<file path="config.mk">
export PLATFORM = asap7
export DESIGN_NAME = sar_sequencer
export DESIGN_NICKNAME = d
export VERILOG_FILES = /design/src/rtl/sar_sequencer.sv
export SDC_FILE = /design/constraint.sdc
export NUM_CORES = 1
export LEC_CHECK = 0
export ABC_AREA = 0
export BUFFER_PORTS_ARGS = -buffer_cell BUFx4_ASAP7_75t_R
export CORE_MARGIN = 1
export CORE_UTILIZATION = 45
export CORNER = BC
export DETAILED_ROUTE_END_ITERATION = 12
export HOLD_SLACK_MARGIN = 3.0
export PLACE_DENSITY_LB_ADDON = 0.1
export SLEW_MARGIN = 0
export SYNTH_ARGS = -nofsm -noshare
export SYNTH_HDL_FRONTEND = slang
export SYNTH_SLANG_ARGS = --single-unit
</file>
<file path="constraint.sdc">
# times in ps, capacitances in fF
create_clock -name f100m_clk -period 260 [get_ports f100m_clk]
set_input_delay 13 -clock f100m_clk [delete_from_list [all_inputs] [get_ports f100m_clk]]
set_output_delay 13 -clock f100m_clk [all_outputs]
set_load 0.5 [all_outputs]
</file>
<file path="src/rtl/sar_sequencer.sv">
// Round-robin scheduler sharing one SAR ADC between NCH requesters.
// Optional multi-sample averaging per grant is enabled by defining SAR_SEQ_AVG_EN.
module sar_sequencer #(
    parameter int NCH      = 4,
    parameter int CH_W     = 2,
    parameter int NSTEP    = 10,
    parameter int SETTLE   = 8,
    parameter int TIMEOUT  = 64,
    parameter int AVG_LOG2 = 2
) (
    input  logic             f100m_clk,
    input  logic             rstb,
    input  logic [NCH-1:0]   req,
    output logic [NCH-1:0]   ack,
    output logic             res_valid,
    input  logic             res_ready,
    output logic [CH_W-1:0]  res_ch,
    output logic [NSTEP-1:0] res_code,
    output logic             res_err,
    output logic             busy,
    output logic [CH_W-1:0]  mux_sel,
    output logic             sar_soc,
    input  logic             sar_eoc,
    input  logic             sar_err,
    input  logic [NSTEP-1:0] sar_code
);

    typedef enum logic [1:0] {S_IDLE, S_SETTLE, S_CONVERT, S_RESULT} state_t;

    localparam int CNT_W = 10;
`ifdef SAR_SEQ_AVG_EN
    localparam int AVG_SH = AVG_LOG2;
`else
    localparam int AVG_SH = 0 * AVG_LOG2;
`endif
    localparam int ACC_W = NSTEP + AVG_SH;

    state_t           state;
    logic [CH_W-1:0]  ptr;
    logic [CNT_W-1:0] cnt;
    logic [ACC_W-1:0] acc;
    logic [ACC_W-1:0] acc_sum;
    logic             eoc_q, err_q;
    logic             eoc_edge, err_edge;
    logic             last_smp;
    logic [NCH-1:0]   rot;
    logic             gnt_vld;
    logic [CH_W-1:0]  gnt_ch;

    assign eoc_edge = sar_eoc ^ eoc_q;
    assign err_edge = sar_err ^ err_q;
    assign acc_sum  = acc + ACC_W'(sar_code);

    // Rotate requests so bit 0 is the pointer; the lowest set bit is the winner.
    always_comb begin
        logic [CH_W:0] sum;
        gnt_vld = 1'b0;
        gnt_ch  = '0;
        sum     = '0;
        rot     = NCH'({req, req} >> ptr);
        for (int i = NCH - 1; i >= 0; i--) begin
            if (rot[i]) begin
                gnt_vld = 1'b1;
                sum     = {1'b0, ptr} + (CH_W+1)'(i);
            end
        end
        if (int'(sum) >= NCH)
            sum = sum - (CH_W+1)'(NCH);
        gnt_ch = sum[CH_W-1:0];
    end

    always_comb begin
        ack = '0;
        if (res_valid && res_ready)
            ack[res_ch] = 1'b1;
    end

`ifdef SAR_SEQ_AVG_EN
    localparam int NSAMP = 1 << AVG_LOG2;
    logic [AVG_LOG2:0] smp;

    always_ff @(posedge f100m_clk) begin
        if (!rstb)
            smp <= '0;
        else if (state == S_IDLE)
            smp <= '0;
        else if (state == S_CONVERT && eoc_edge && !err_edge)
            smp <= smp + 1'b1;
    end
    assign last_smp = (int'(smp) == NSAMP - 1);
`else
    assign last_smp = 1'b1;
`endif

    always_ff @(posedge f100m_clk) begin
        if (!rstb) begin
            state     <= S_IDLE;
            ptr       <= '0;
            cnt       <= '0;
            acc       <= '0;
            mux_sel   <= '0;
            res_valid <= 1'b0;
            res_ch    <= '0;
            res_code  <= '0;
            res_err   <= 1'b0;
            busy      <= 1'b0;
            sar_soc   <= 1'b0;
            eoc_q     <= sar_eoc;
            err_q     <= sar_err;
        end else begin
            eoc_q <= sar_eoc;
            err_q <= sar_err;
            case (state)
                S_IDLE: begin
                    if (gnt_vld) begin
                        mux_sel <= gnt_ch;
                        cnt     <= CNT_W'(SETTLE);
                        acc     <= '0;
                        busy    <= 1'b1;
                        state   <= S_SETTLE;
                    end
                end
                S_SETTLE: begin
                    if (cnt == '0) begin
                        sar_soc <= ~sar_soc;
                        cnt     <= CNT_W'(TIMEOUT);
                        state   <= S_CONVERT;
                    end else begin
                        cnt <= cnt - 1'b1;
                    end
                end
                S_CONVERT: begin
                    // An error on any sample aborts the whole grant.
                    if (err_edge || (!eoc_edge && cnt == '0)) begin
                        res_valid <= 1'b1;
                        res_ch    <= mux_sel;
                        res_code  <= '0;
                        res_err   <= 1'b1;
                        state     <= S_RESULT;
                    end else if (eoc_edge) begin
                        if (last_smp) begin
                            res_valid <= 1'b1;
                            res_ch    <= mux_sel;
                            res_code  <= NSTEP'(acc_sum >> AVG_SH);
                            res_err   <= 1'b0;
                            state     <= S_RESULT;
                        end else begin
                            acc   <= acc_sum;
                            cnt   <= CNT_W'(SETTLE);
                            state <= S_SETTLE;
                        end
                    end else begin
                        cnt <= cnt - 1'b1;
                    end
                end
                S_RESULT: begin
                    if (res_ready) begin
                        res_valid <= 1'b0;
                        busy      <= 1'b0;
                        ptr       <= (res_ch == CH_W'(NCH - 1)) ? '0 : res_ch + 1'b1;
                        state     <= S_IDLE;
                    end
                end
                default: state <= S_IDLE;
            endcase
        end
    end

endmodule

</file>
# Yosys cells after proc, flatten, opt, wreduce, memory -nomap -nowiden
# Index checks and enable logic that the tools add are counted.
# op_classes
addsub	6
bitwise	3
n_mul	0
mux	36
order_cmp	3
n_div	0
shift	1
n_reduce_logical	19
n_eq_ne	10
# op_table
operator	count
two-way mux 10 bit	6
case mux 10 bit (3 select lines)	1
two-way mux 2 bit	9
two-way mux 3 bit	4
two-way mux 1 bit	11
zero test 10 bit	1
inequality test 2 bit (second input constant)	5
subtractor 10 x 1 -> 10 bit (second input constant)	1
case mux 2 bit (4 select lines)	1
AND reduction 2 bit	4
AND reduction 4 bit	2
>> shifter 8 x 2 -> 4 bit	1
adder 2 x 2 -> 3 bit (second input constant)	2
== test 2 bit (second input constant)	3
AND reduction 3 bit	2
nonzero test 2 bit	3
two-way mux 4 bit	1
case mux 1 bit (2 select lines)	2
adder 2 x 1 -> 3 bit (second input constant)	1
>= comparator 3 bit (second input constant)	1
logical AND 1 bit	3
less-than comparator 2 x 3 -> 1 bit (second input constant)	1
inequality test 3 bit (second input constant)	1
nonzero test 3 bit	1
other kinds (10)	11
# word_totals
regBits	34
output_inout_bits	22
romBits	0
word_cells	90
ramBits	0
mem_count	0
latchBits	0

# Logic depth before layout (Yosys ltp)
# Gate-level depths: netlist of the first run.
# logic_depth
word_depth	7
ltp_mapped	7
depth_no_buf	5

# Worst setup path after synthesis of the first run
# OpenSTA, ideal clock, no wires.
# synth_path
kind	reg2reg
start	register cnt[0]
end	register res_ch[0]
path_buffers	2
slack_ps	62.6
synth_period_minus_slack_ps	197.4
stages_incl_launch_ff	7
t_arrival_ps	182.2
cell_sequence	DFFHQNx1 AND5x2 AND3x1 BUFx6f OA31x2 BUFx12f OA211x2
# synth_between
elab_chain_len	5
word_cells_on_any_way	6
cone_classes	mux: 1; reduce/logical: 5
# synth_rtl
item	line	text
start: declaration	40	logic [CNT_W-1:0] cnt;
start signal: assignment	117	cnt <= CNT_W'(SETTLE);
start signal: assignment	126	cnt <= CNT_W'(TIMEOUT);
start signal: assignment	129	cnt <= cnt - 1'b1;
zero test 10 bit (*)	134	if (err_edge || (!eoc_edge && cnt == '0)) begin
logical AND 1 bit (*)	134	
logical OR 1 bit (*)	134	
nonzero test 2 bit (no source line)	n/a	
AND reduction 2 bit (no source line)	n/a	
end signal: assignment	136	res_ch <= mux_sel;
end signal: assignment	143	res_ch <= mux_sel;
end: declaration	17	output logic [CH_W-1:0] res_ch,
# Mark *: on every way between the ends. The rest lies on a longest branch, timed or not.
# A chain may end at the register's enable or synchronous reset.

# Worst setup path in the final report of the first run
# layout_path
start	register cnt[0]
end	register res_valid
# layout_between
elab_chain_len	5
word_cells_on_any_way	7
cone_classes	eq/ne: 1; mux: 2; reduce/logical: 4
# layout_rtl
item	line	text
zero test 10 bit (*)	134	
logical AND 1 bit (*)	134	
logical OR 1 bit (*)	134	
inequality test 3 bit (no source line) or two-way mux 1 bit (tied branches)	n/a	
AND reduction 3 bit (no source line) or case mux 1 bit (2 select lines) (tied branches)	n/a	
end signal: assignment	135	res_valid <= 1'b1;
end signal: assignment	142	res_valid <= 1'b1;
end signal: assignment	158	res_valid <= 1'b0;
end: declaration	15	output logic res_valid,
# Marks and branches as above.

==> results.sh, run 1 <==
export IMPL_hold_class="in -> reg"
export IMPL_yosysWarnings=1
export IMPL_n_antenna_cell=0
export IMPL_core_area_um2=57.56
export IMPL_routed_wl_um=462
export IMPL_crit_cells=5
export IMPL_syn_area_um2=26.43
export IMPL_start_util_pct=45.92
export IMPL_postCtsSetupBuffers=0
export IMPL_detail_route_wl_per_cell_um=1.467
export IMPL_crit_required_ps=290
export IMPL_first_pass_iters=3
export IMPL_min_period_ps=219.1
export IMPL_track_usage_pct=6.576
export IMPL_setup_violations=0
export IMPL_io_pin_count=41
export IMPL_syn_area_per_cell_um2=0.1229
export IMPL_fill_cells=337
export IMPL_syn_num_nets=234
export IMPL_async_flop_share_pct=0
export IMPL_final_cell_mix="BUFx4 (40), INVx1 (37), DFFHQNx1 (34)"
export IMPL_critical_path_max_fanout=15
export IMPL_tritoncts="built"
export IMPL_crit_slowest_cell="DFFHQNx1"
export IMPL_slew_headroom_pct=77.50
export IMPL_p_per_area_nw_per_um2=29050
export IMPL_ys_ff_latch=34
export IMPL_outcome="finished clean"
export IMPL_grt_pass1_vias=1863
export IMPL_die_area_um2=93.39
export IMPL_grt_pass1_wl_um=781
export IMPL_synth_ff_type="DFFHQNx1"
export IMPL_drc=0
export IMPL_clockRootBuffer="BUFx2"
export IMPL_cp_arrival_ps=249
export IMPL_critical_path_endpoint_type="flip-flop"
export IMPL_ant_nets=0
export IMPL_fin_skew_ps=3.060
export IMPL_combPwrFrac_pct=50.9
export IMPL_p_leak_nw=21.30
export IMPL_switchingPower_mw=0.3481
export IMPL_finalNetCount=277
export IMPL_final_cells=315
export IMPL_reg2reg_slack_ps=41
export IMPL_clock_sinks=34
export IMPL_drive_gt1_share_pct=44.79
export IMPL_grt_max_degree=38
export IMPL_globalRouteOverflowTotal=0
export IMPL_fin_crit_sh_pct=84.27
export IMPL_vias=1935
export IMPL_crit_chain="AND5x2 > AND3x1 > OA31x2 > AO21x1 > AND2x2"
export IMPL_rsz0062_at_grt="false"
export IMPL_finalHoldViolations=0
export IMPL_m2_length_um=189
export IMPL_layout_commonest_cell="BUFx4"
export IMPL_synth_distinct_cells=29
export IMPL_sw_frac_of_total_pct=37.11
export IMPL_clock_path_buffers=2
export IMPL_cpPeakStageDelay_ps=51
export IMPL_clkLatencyLatePin_ps=38
export IMPL_place_congestion=0.5395
export IMPL_viasPerCell=6.143
export IMPL_crit_family="simple AND/OR/NAND/NOR gates"
export IMPL_postSynthCellCount=215
export IMPL_maxCapViolations=0
export IMPL_clkPwrFrac_pct=14.2
export IMPL_p_int_mw=0.5901
export IMPL_slew_viol_final=0
export IMPL_power_frac_seq_pct=34.9
export IMPL_numCtsBuffers=5
export IMPL_die_w_um=9.664
export IMPL_ir_drop_mv=6.214
export IMPL_worst_path_buf_inv=0
export IMPL_htreeDepth=2
export IMPL_path_clk_slew_ps=24
export IMPL_ys_seq_area_share_pct=37.51
export IMPL_critPathLaunch="cnt[0]$_SDFFE_PN0P_"
export IMPL_critPathCapture="res_valid$_SDFFE_PN0P_"
export IMPL_p_total_mw=0.9382
export IMPL_worstReg2RegEnd="res_valid$_SDFFE_PN0P_"
export IMPL_rows=28
export IMPL_worst_pin_slew_ps=71.99
export IMPL_fin_setup_tns_ps=0
export IMPL_wl_m4_um=35
export IMPL_fin_util_pct=56.10
export IMPL_dpl_hpwl_um=341.6
export IMPL_fmax_mhz=4564
export IMPL_worstSetupPathType="reg -> reg"
export IMPL_io_buffers=40
export IMPL_wl_m3_um=214
export IMPL_drt_iter0_markers=30
export IMPL_area_growth_pct=22.17
export IMPL_rr_worst_depth=5
export IMPL_reg2reg_from="cnt[0]$_SDFFE_PN0P_"
export IMPL_start_kind="flip-flop"
export IMPL_place_inst=301
export IMPL_die_h_um=9.664
Yosys cell counts (all sizes together) (4+ instances only):
master / instances / area, um^2
AND2: 22 / 1.925
AND4: 6 / 0.6415
XNOR2: 4 / 0.6415
AND3: 11 / 0.9623
AO32: 7 / 0.8165
OAI21: 5 / 0.5832
AO21: 12 / 1.050
OA211: 8 / 0.9331
INV: 37 / 1.618
NOR2: 12 / 1.050
DFFHQN: 34 / 9.914
OA21: 20 / 2.041
BUF: 10 / 1.079
NAND2: 9 / 0.7873
cell families (layout without fill, tap and decap cells):
logic type | after synthesis | count (layout) | synth area share (%)
xor+xnor | 5 | 5 | 3.034
simple gates | 70 | 70 | 24.77
buf+inv | 47 | 91 | 10.20
compound gates | 59 | 59 | 24.49
flops | 34 | 34 | 37.51
layer usage:
metal  track usage [%]  up-vias  part of all wire, %
M3               12.95       81                   46
M2               13.94     1018                   41
M1                   -      805                    -
M7                   0        -                    0
M6                   0        0                    0
M5               2.649        0                  4.8
M4               2.585       31                  7.6
how the worst min path moves through the flow:
stage                            from                  endpoint  slack, ps  cells past startpoint
after floorplan               sar_eoc             eoc_q$_DFF_P_          4                      0
after global placement        sar_err             err_q$_DFF_P_         21                      1
after global routing      sar_code[5]  res_code[5]$_SDFFE_PN0P_          4                      3
after CTS                 sar_code[3]  res_code[3]$_SDFFE_PN0P_          6                      3
after detailed placement      sar_err             err_q$_DFF_P_         21                      1
final                     sar_code[0]  res_code[0]$_SDFFE_PN0P_          6                      3
area by class of cell:
class | instances | area [um^2] | area share [%]
clock buffer | 8 | 0.7873 | 2.438
tap | 56 | 1.633 | 5.056
timing repair buffer | 46 | 4.520 | 14.00
multi-input combinational | 134 | 13.82 | 42.80
sequential | 34 | 9.914 | 30.70
inverter | 37 | 1.618 | 5.011
power groups by stage:
stage	Combinational, mW	Sequential [mW]	Clock (mW)
floorplan	0.465	0.319	0
global placement	0.476	0.337	0
detailed placement	0.475	0.337	0
CTS	0.478	0.328	0.135
global route	0.499	0.331	0.140
finish	0.477	0.328	0.133
repair_timing:
action | CTS | global route
resized for setup | 0 | 0
endpoints found under the hold margin | 2 | 0
setup endpoints to repair | 0 | 0
hold buffers | 6 | 0
through the flow:
stage,setup slack (ps),instance area [um^2],hold slack (ps)
final,40.91,32.29,6.213
after floorplan,62.60,26.43,3.802
after global placement,42.11,31.07,20.81
after detailed placement,39.25,31.07,20.81
after global routing,34.55,32.29,3.804
after CTS,42.16,32.29,5.534
worst reg2reg max path, delay by kind of cell, from the launching register on:
| kind | cells | stage delay [ps] |
|---|---|---|
| AO/OA/AOI/OAI | 2 | 73 |
| AND/OR/NAND/NOR | 3 | 89 |
| flip-flops | 1 | 51 |
flip-flops by register name, summed over array words and instances, names as in the netlist:
register   flops
cnt           10
res_code      10
mux_sel        2
ptr            2
res_ch         2
state          2
busy           1
eoc_q          1
err_q          1
res_err        1
res_valid      1
sar_soc        1
Note: power is estimated with default switching activity, not from simulation.
==> run 2, diff against run 1 <==
Clock period 260 ps to 180 ps, I/O delays scaled along.
==> run 2 against run 1 <==
The flow now finishes with violations (negative setup slack). Worst hold slack better by 1.3 ps. Die area is the same. Clock skew is 0.090 ps higher. Critical path type unchanged.
==> results.sh, run 2 (synthesized netlist as in run 1, its figures left out) <==
export IMPL_outcome="finished with violations"
export IMPL_violations="negative setup slack"
export IMPL_cp_arrival_ps=214
export IMPL_tritoncts="built"
export IMPL_n_antenna_cell=0
export IMPL_critical_path_endpoint_type="flip-flop"
export IMPL_ant_nets=0
export IMPL_reg2reg_slack_ps=-0.5
export IMPL_critical_path_max_fanout=5
export IMPL_slew_headroom_pct=83.39
export IMPL_min_path_cells=2
export IMPL_drive_gt1_share_pct=51.70
export IMPL_rsz0062_at_grt="true"
export IMPL_fin_crit_sh_pct=100.3
export IMPL_final_cell_mix="BUFx4 (40), INVx1 (36), DFFHQNx1 (34)"
export IMPL_detail_route_wl_per_cell_um=1.417
export IMPL_finalNetCount=312
export IMPL_crit_chain="AND5x2 > AND3x4 > BUFx3 > OAI21x1 > BUFx3 > AOI21x1 > OA21x2"
export IMPL_fin_ws_ps=-0.5327
export IMPL_grt_pass1_wl_um=831
export IMPL_clock_sinks=34
export IMPL_min_to="mux_sel[1]$_SDFFE_PN0P_"
export IMPL_p_total_mw=1.667
export IMPL_cpPeakStageDelay_ps=44
export IMPL_io_buffers=40
export IMPL_crit_slowest_cell="DFFHQNx1"
export IMPL_drt_iter0_markers=44
export IMPL_worst_pin_slew_ps=53.14
export IMPL_globalRouteOverflowTotal=0
export IMPL_start_kind="flip-flop"
export IMPL_path_clk_slew_ps=25
export IMPL_dpl_hpwl_um=368.7
export IMPL_place_congestion=0.5505
export IMPL_area_growth_pct=36.51
export IMPL_worstSetupPathType="reg -> reg"
export IMPL_worstReg2RegEnd="cnt[5]$_SDFFE_PN0P_"
export IMPL_top_regs="cnt: 10 flops, res_code: 10 flops"
export IMPL_grt_pass1_vias=2021
export IMPL_fin_setup_tns_ps=-0.6360
export IMPL_track_usage_pct=7.109
export IMPL_maxCapViolations=0
export IMPL_routed_wl_um=496
export IMPL_clkLatencyLatePin_ps=39
export IMPL_layout_commonest_cell="BUFx4"
export IMPL_crit_required_ps=214
export IMPL_core_area_um2=57.56
export IMPL_clockRootBuffer="BUFx2"
export IMPL_grt_max_degree=38
export IMPL_clock_path_buffers=2
export IMPL_finalHoldViolations=0
export IMPL_die_w_um=9.664
export IMPL_viasPerCell=5.920
export IMPL_hold_class="in -> reg"
export IMPL_fin_skew_ps=3.150
export IMPL_die_area_um2=93.39
export IMPL_ir_drop_mv=13.43
export IMPL_slew_viol_final=0
export IMPL_io_pin_count=41
export IMPL_vias=2072
export IMPL_fin_util_pct=62.69
export IMPL_setup_violations=2
export IMPL_min_period_ps=180.5
export IMPL_critPathMostFrequentCell="BUFx3"
export IMPL_htreeDepth=2
export IMPL_final_cells=350
export IMPL_place_worst_setup_slack_ps=-19.94
export IMPL_place_inst=323
export IMPL_rr_worst_depth=7
export IMPL_fmax_mhz=5539
export IMPL_start_util_pct=45.92
export IMPL_rows=28
export IMPL_p_per_area_nw_per_um2=46200
export IMPL_numCtsBuffers=5
export IMPL_min_from="rstb"
export IMPL_first_pass_iters=3
export IMPL_die_h_um=9.664
export IMPL_reg2reg_from="cnt[1]$_SDFFE_PN0P_"
export IMPL_p_leak_nw=25.23
export IMPL_drc=0
[run 2: cell count changes in the layout (fill, tap and decap cells not counted), sizes merged]
| cell | before | now |
|---|---|---|
| OAI21 | 5 | 6 |
| BUF | 54 | 88 |
[run 2: how the worst max path moves through the flow]
stage                                   endpoint           startpoint  slack [ps]
final                        cnt[5]$_SDFFE_PN0P_  cnt[1]$_SDFFE_PN0P_        -0.5
after global routing         cnt[5]$_SDFFE_PN0P_  cnt[3]$_SDFFE_PN0P_          -5
after CTS                    cnt[5]$_SDFFE_PN0P_  cnt[3]$_SDFFE_PN0P_         0.3
after detailed placement     cnt[3]$_SDFFE_PN0P_  cnt[7]$_SDFFE_PN0P_         -20
after global placement       cnt[3]$_SDFFE_PN0P_  cnt[7]$_SDFFE_PN0P_         -16
after floorplan           res_ch[0]$_SDFFE_PN0P_  cnt[3]$_SDFFE_PN0P_         -16
[run 2: layer usage]
metal | track usage (%) | wire, um
M4 | 2.766 | 33
M5 | 2.933 | 24
M7 | 0 | 0
M2 | 14.98 | 209
M3 | 14.04 | 228
M6 | 0 | 0
[run 2: timing repair]
item	in CTS	in global routing
cloned	1	0
endpoints found under the hold margin	12	0
hold buffers	16	0
resized for setup	4	0
endpoints found under the setup margin	23	7
pin swaps	6	7
setup buffers	2	0
[run 2: critical path: cells and delay by family, from the launching register on]
family | cells | cell delay [ps]
simple gates | 2 | 59
flops | 1 | 44
compound gates | 3 | 37
buf+inv | 2 | 35
[run 2: layout make-up]
class	count	area [um^2]
flip-flops and latches	34	9.914
inverters	37	1.633
clock buffers	8	1.152
repair buffers	80	7.640
well taps	56	1.633
multi-input cells	135	14.11
fillers	329	21.48
[run 2: stage by stage]
| stage | hold slack, ps | instance area (um^2) |
|---|---|---|
| 6_report | 7.507 | 36.09 |
| 5_1_grt | 5.372 | 36.09 |
| 4_1_cts | 6.413 | 36.09 |
| 3_5_place_dp | 16.94 | 33.24 |
| 3_3_place_gp | 16.91 | 33.24 |
| 2_1_floorplan | -0.1975 | 26.51 |
[run 2: report_power, final]
| part | switching (mW) | internal [mW] |
|---|---|---|
| Combinational | 0.423 | 0.536 |
| Clock | 0.103 | 0.162 |
| Sequential | 0.0445 | 0.399 |
==> run 3, diff against run 2 <==
Settings changed: ABC_AREA 0 to 1, CELL_PAD_IN_SITES_DETAIL_PLACEMENT set to 2, CELL_PAD_IN_SITES_GLOBAL_PLACEMENT set to 2, CORE_UTILIZATION 45 to 32.
==> run 3 against run 2 <==
The run still ends with negative setup slack unresolved. Register-to-register slack lost 8 ps. Cell count grew 33%. Via count grew 24%. Cell area grew 27%. Total power grew 21%. First-iteration DRC count shrank 36%. Clock skew grew 0.11 ps. Synthesized cell count grew 34%. Sequential cell count is the same. Global-route usage shrank 0.67 points. Sequential share of layout area shrank 5.8 points. Largest cell class unchanged. Largest power group unchanged. Highest routed layer unchanged.
==> results.sh, run 3 <==
export IMPL_outcome="finished with violations"
export IMPL_violations="negative setup slack"
export IMPL_n_antenna_cell=0
export IMPL_final_cell_mix="INVx1 (50), BUFx3 (44), BUFx4 (40)"
export IMPL_io_buffers=40
export IMPL_ir_drop_mv=13.49
export IMPL_cp_arrival_ps=219
export IMPL_io_pin_count=41
export IMPL_drt_iter0_markers=28
export IMPL_path_clk_slew_ps=23
export IMPL_tritoncts="built"
export IMPL_final_area_um2=45.81
export IMPL_rsz0062_at_grt="true"
export IMPL_layout_commonest_cell="INVx1"
export IMPL_finalHoldViolations=0
export IMPL_track_usage_pct=6.438
export IMPL_fin_util_pct=44.93
export IMPL_setup_violations=23
export IMPL_syn_area_per_cell_um2=0.1168
export IMPL_core_area_um2=102.0
export IMPL_whs_ps=7.655
export IMPL_min_to="busy$_SDFFE_PN0P_"
export IMPL_reg2reg_slack_ps=-8
export IMPL_min_path_cells=4
export IMPL_fin_setup_tns_ps=-118.4
export IMPL_grt_use_m4_pct=2.165
export IMPL_rows=37
export IMPL_m3_usage_pct=13.74
export IMPL_die_area_um2=150.1
export IMPL_syn_area_um2=33.64
export IMPL_fin_skew_ps=3.261
export IMPL_min_from="res_ready"
export IMPL_drive_gt1_share_pct=42.60
export IMPL_detail_route_wl_per_cell_um=1.582
export IMPL_dpl_hpwl_um=567.6
export IMPL_ys_seq_area_share_pct=29.48
export IMPL_crit_required_ps=211
export IMPL_clock_path_buffers=2
export IMPL_first_pass_iters=2
export IMPL_critical_path_max_fanout=8
export IMPL_top_regs="cnt: 10 flops, res_code: 10 flops"
export IMPL_use_m2_pct=13.69
export IMPL_synthTopCellsByArea="DFFHQNx1 (29%), NOR2x1 (9.6%), NAND2x1 (9.1%)"
export IMPL_viasPerCell=5.504
export IMPL_p_per_area_nw_per_um2=44100
export IMPL_synth_common_cells="INVx1 (50), NOR2x1 (37), NAND2x1 (35), DFFHQNx1 (34), AOI21x1 (26)"
export IMPL_synth_distinct_cells=25
export IMPL_syn_num_nets=307
export IMPL_p_leak_nw=30.31
export IMPL_slew_viol_final=0
export IMPL_synth_top_area_cell="DFFHQNx1"
export IMPL_synth_ff_type="DFFHQNx1"
export IMPL_yosysWarnings=1
export IMPL_postSynthCellCount=288
export IMPL_worstReg2RegEnd="cnt[6]$_SDFFE_PN0P_"
export IMPL_fmax_mhz=5305
export IMPL_worstSetupPathType="reg -> reg"
export IMPL_slew_headroom_pct=79.39
export IMPL_grt_busiest_layer="M3"
export IMPL_clkLatencyLatePin_ps=39
export IMPL_routed_wl_um=737
export IMPL_area_growth_pct=36.19
export IMPL_synth_most_common_cell="INVx1"
export IMPL_clock_sinks=34
export IMPL_maxCapViolations=0
export IMPL_fin_ws_ps=-8.498
export IMPL_async_flop_share_pct=0
export IMPL_fill_cells=692
export IMPL_worst_pin_slew_ps=65.94
export IMPL_fin_crit_sh_pct=104.7
export IMPL_rr_worst_depth=11
export IMPL_min_period_ps=188.5
export IMPL_grt_pass1_wl_mm=1.248
export IMPL_numCtsBuffers=5
export IMPL_reg2reg_from="ptr[0]$_SDFFE_PN0P_"
export IMPL_start_util_pct=32.99
export IMPL_ant_nets=0
export IMPL_grt_pass1_vias=2707
export IMPL_critical_path_endpoint_type="flip-flop"
export IMPL_finalNetCount=410
export IMPL_start_kind="flip-flop"
export IMPL_globalRouteOverflowTotal=0
export IMPL_die_w_um=12.25
export IMPL_p_total_mw=2.020
export IMPL_ys_ff_latch=34
export IMPL_die_h_um=12.25
export IMPL_grt_max_degree=16
export IMPL_hold_class="in -> reg"
export IMPL_clockRootBuffer="BUFx2"
export IMPL_drc=0
export IMPL_vias=2565
export IMPL_dpl_instance_area_um2=41.99
export IMPL_htreeDepth=2
export IMPL_place_congestion=0.5078
export IMPL_synth_top_cell_area_share_pct=29.48
[run 3: cell types whose count changed after synthesis, sizes merged, moves of 13 or more]
cell   before  now
INV        37   51
AOI21       3   26
NOR2       12   41
OAI21       5   19
OA21       20    4
NAND2       9   43
AO21       12   25
[run 3: power by group]
part	leakage, nW	total (mW)	switching [mW]	internal (mW)
Sequential	5.52	0.476	0.0527	0.423
Combinational	24.2	1.35	0.705	0.644
Clock	0.576	0.195	0.0996	0.0951
[run 3: cell families after synthesis]
logic type	count (synthesis)	share of synthesized area (%)
buf+inv	61	10.27
flops	34	29.48
simple gates	107	31.56
compound gates	78	24.88
xor+xnor	8	3.814
[run 3: timing repair]
| action | in CTS | in global routing |
|---|---|---|
| hold buffers | 18 | 0 |
| hold endpoints to repair | 24 | 0 |
| pin swaps | 5 | 9 |
| endpoints found under the setup margin | 26 | 27 |
| gates resized for setup | 4 | 7 |
| setup buffers | 7 | 4 |
| gates cloned | 2 | 0 |
[run 3: routing by layer]
metal | wire [um] | vias to the layer above
M6 | 0 | 0
M5 | 19 | 0
M1 | - | 1099
M2 | 317 | 1383
M7 | 0 | -
M3 | 368 | 59
M4 | 31 | 24
[run 3: worst max path at each step]
stage	slack [ps]	depth (start not counted)	to	startpoint
floorplan	-10	9	res_code[0]$_SDFFE_PN0P_	cnt[3]$_SDFFE_PN0P_
detailed placement	-19	8	cnt[6]$_SDFFE_PN0P_	cnt[4]$_SDFFE_PN0P_
global placement	-18	8	cnt[6]$_SDFFE_PN0P_	cnt[4]$_SDFFE_PN0P_
global route	-20	11	cnt[6]$_SDFFE_PN0P_	ptr[0]$_SDFFE_PN0P_
finish	-8	11	cnt[6]$_SDFFE_PN0P_	ptr[0]$_SDFFE_PN0P_
CTS	-11	11	cnt[6]$_SDFFE_PN0P_	ptr[0]$_SDFFE_PN0P_
[run 3: worst max-delay path, stage by stage (launching register included)]
cell and delay, ps:
DFFHQNx1 41, BUFx6f 20, INVx6 8, NAND2x2 8, NAND2x2 10, NOR2x2 11, NAND2x2 10, OAI21x1 14
OAI21x1 15, BUFx3 23, OAI21x1 9, NOR2x1 9
[run 3: per-stage QoR]
step,instances,setup slack [ps]
after global placement,428,-17.61
final,466,-8.498
after CTS,463,-10.62
after detailed placement,428,-19.29
after global routing,466,-20.29
after floorplan,288,-9.950
[run 3: cell type report]
| class | instances | area (um^2) | share of cell area [%] |
|---|---|---|---|
| clock buffers | 8 | 0.7873 | 1.719 |
| well taps | 74 | 2.158 | 4.710 |
| multi-input cells | 194 | 20.97 | 45.77 |
| inverters | 51 | 2.304 | 5.029 |
| repair buffers | 105 | 9.681 | 21.13 |
| flip-flops and latches | 34 | 9.914 | 21.64 |
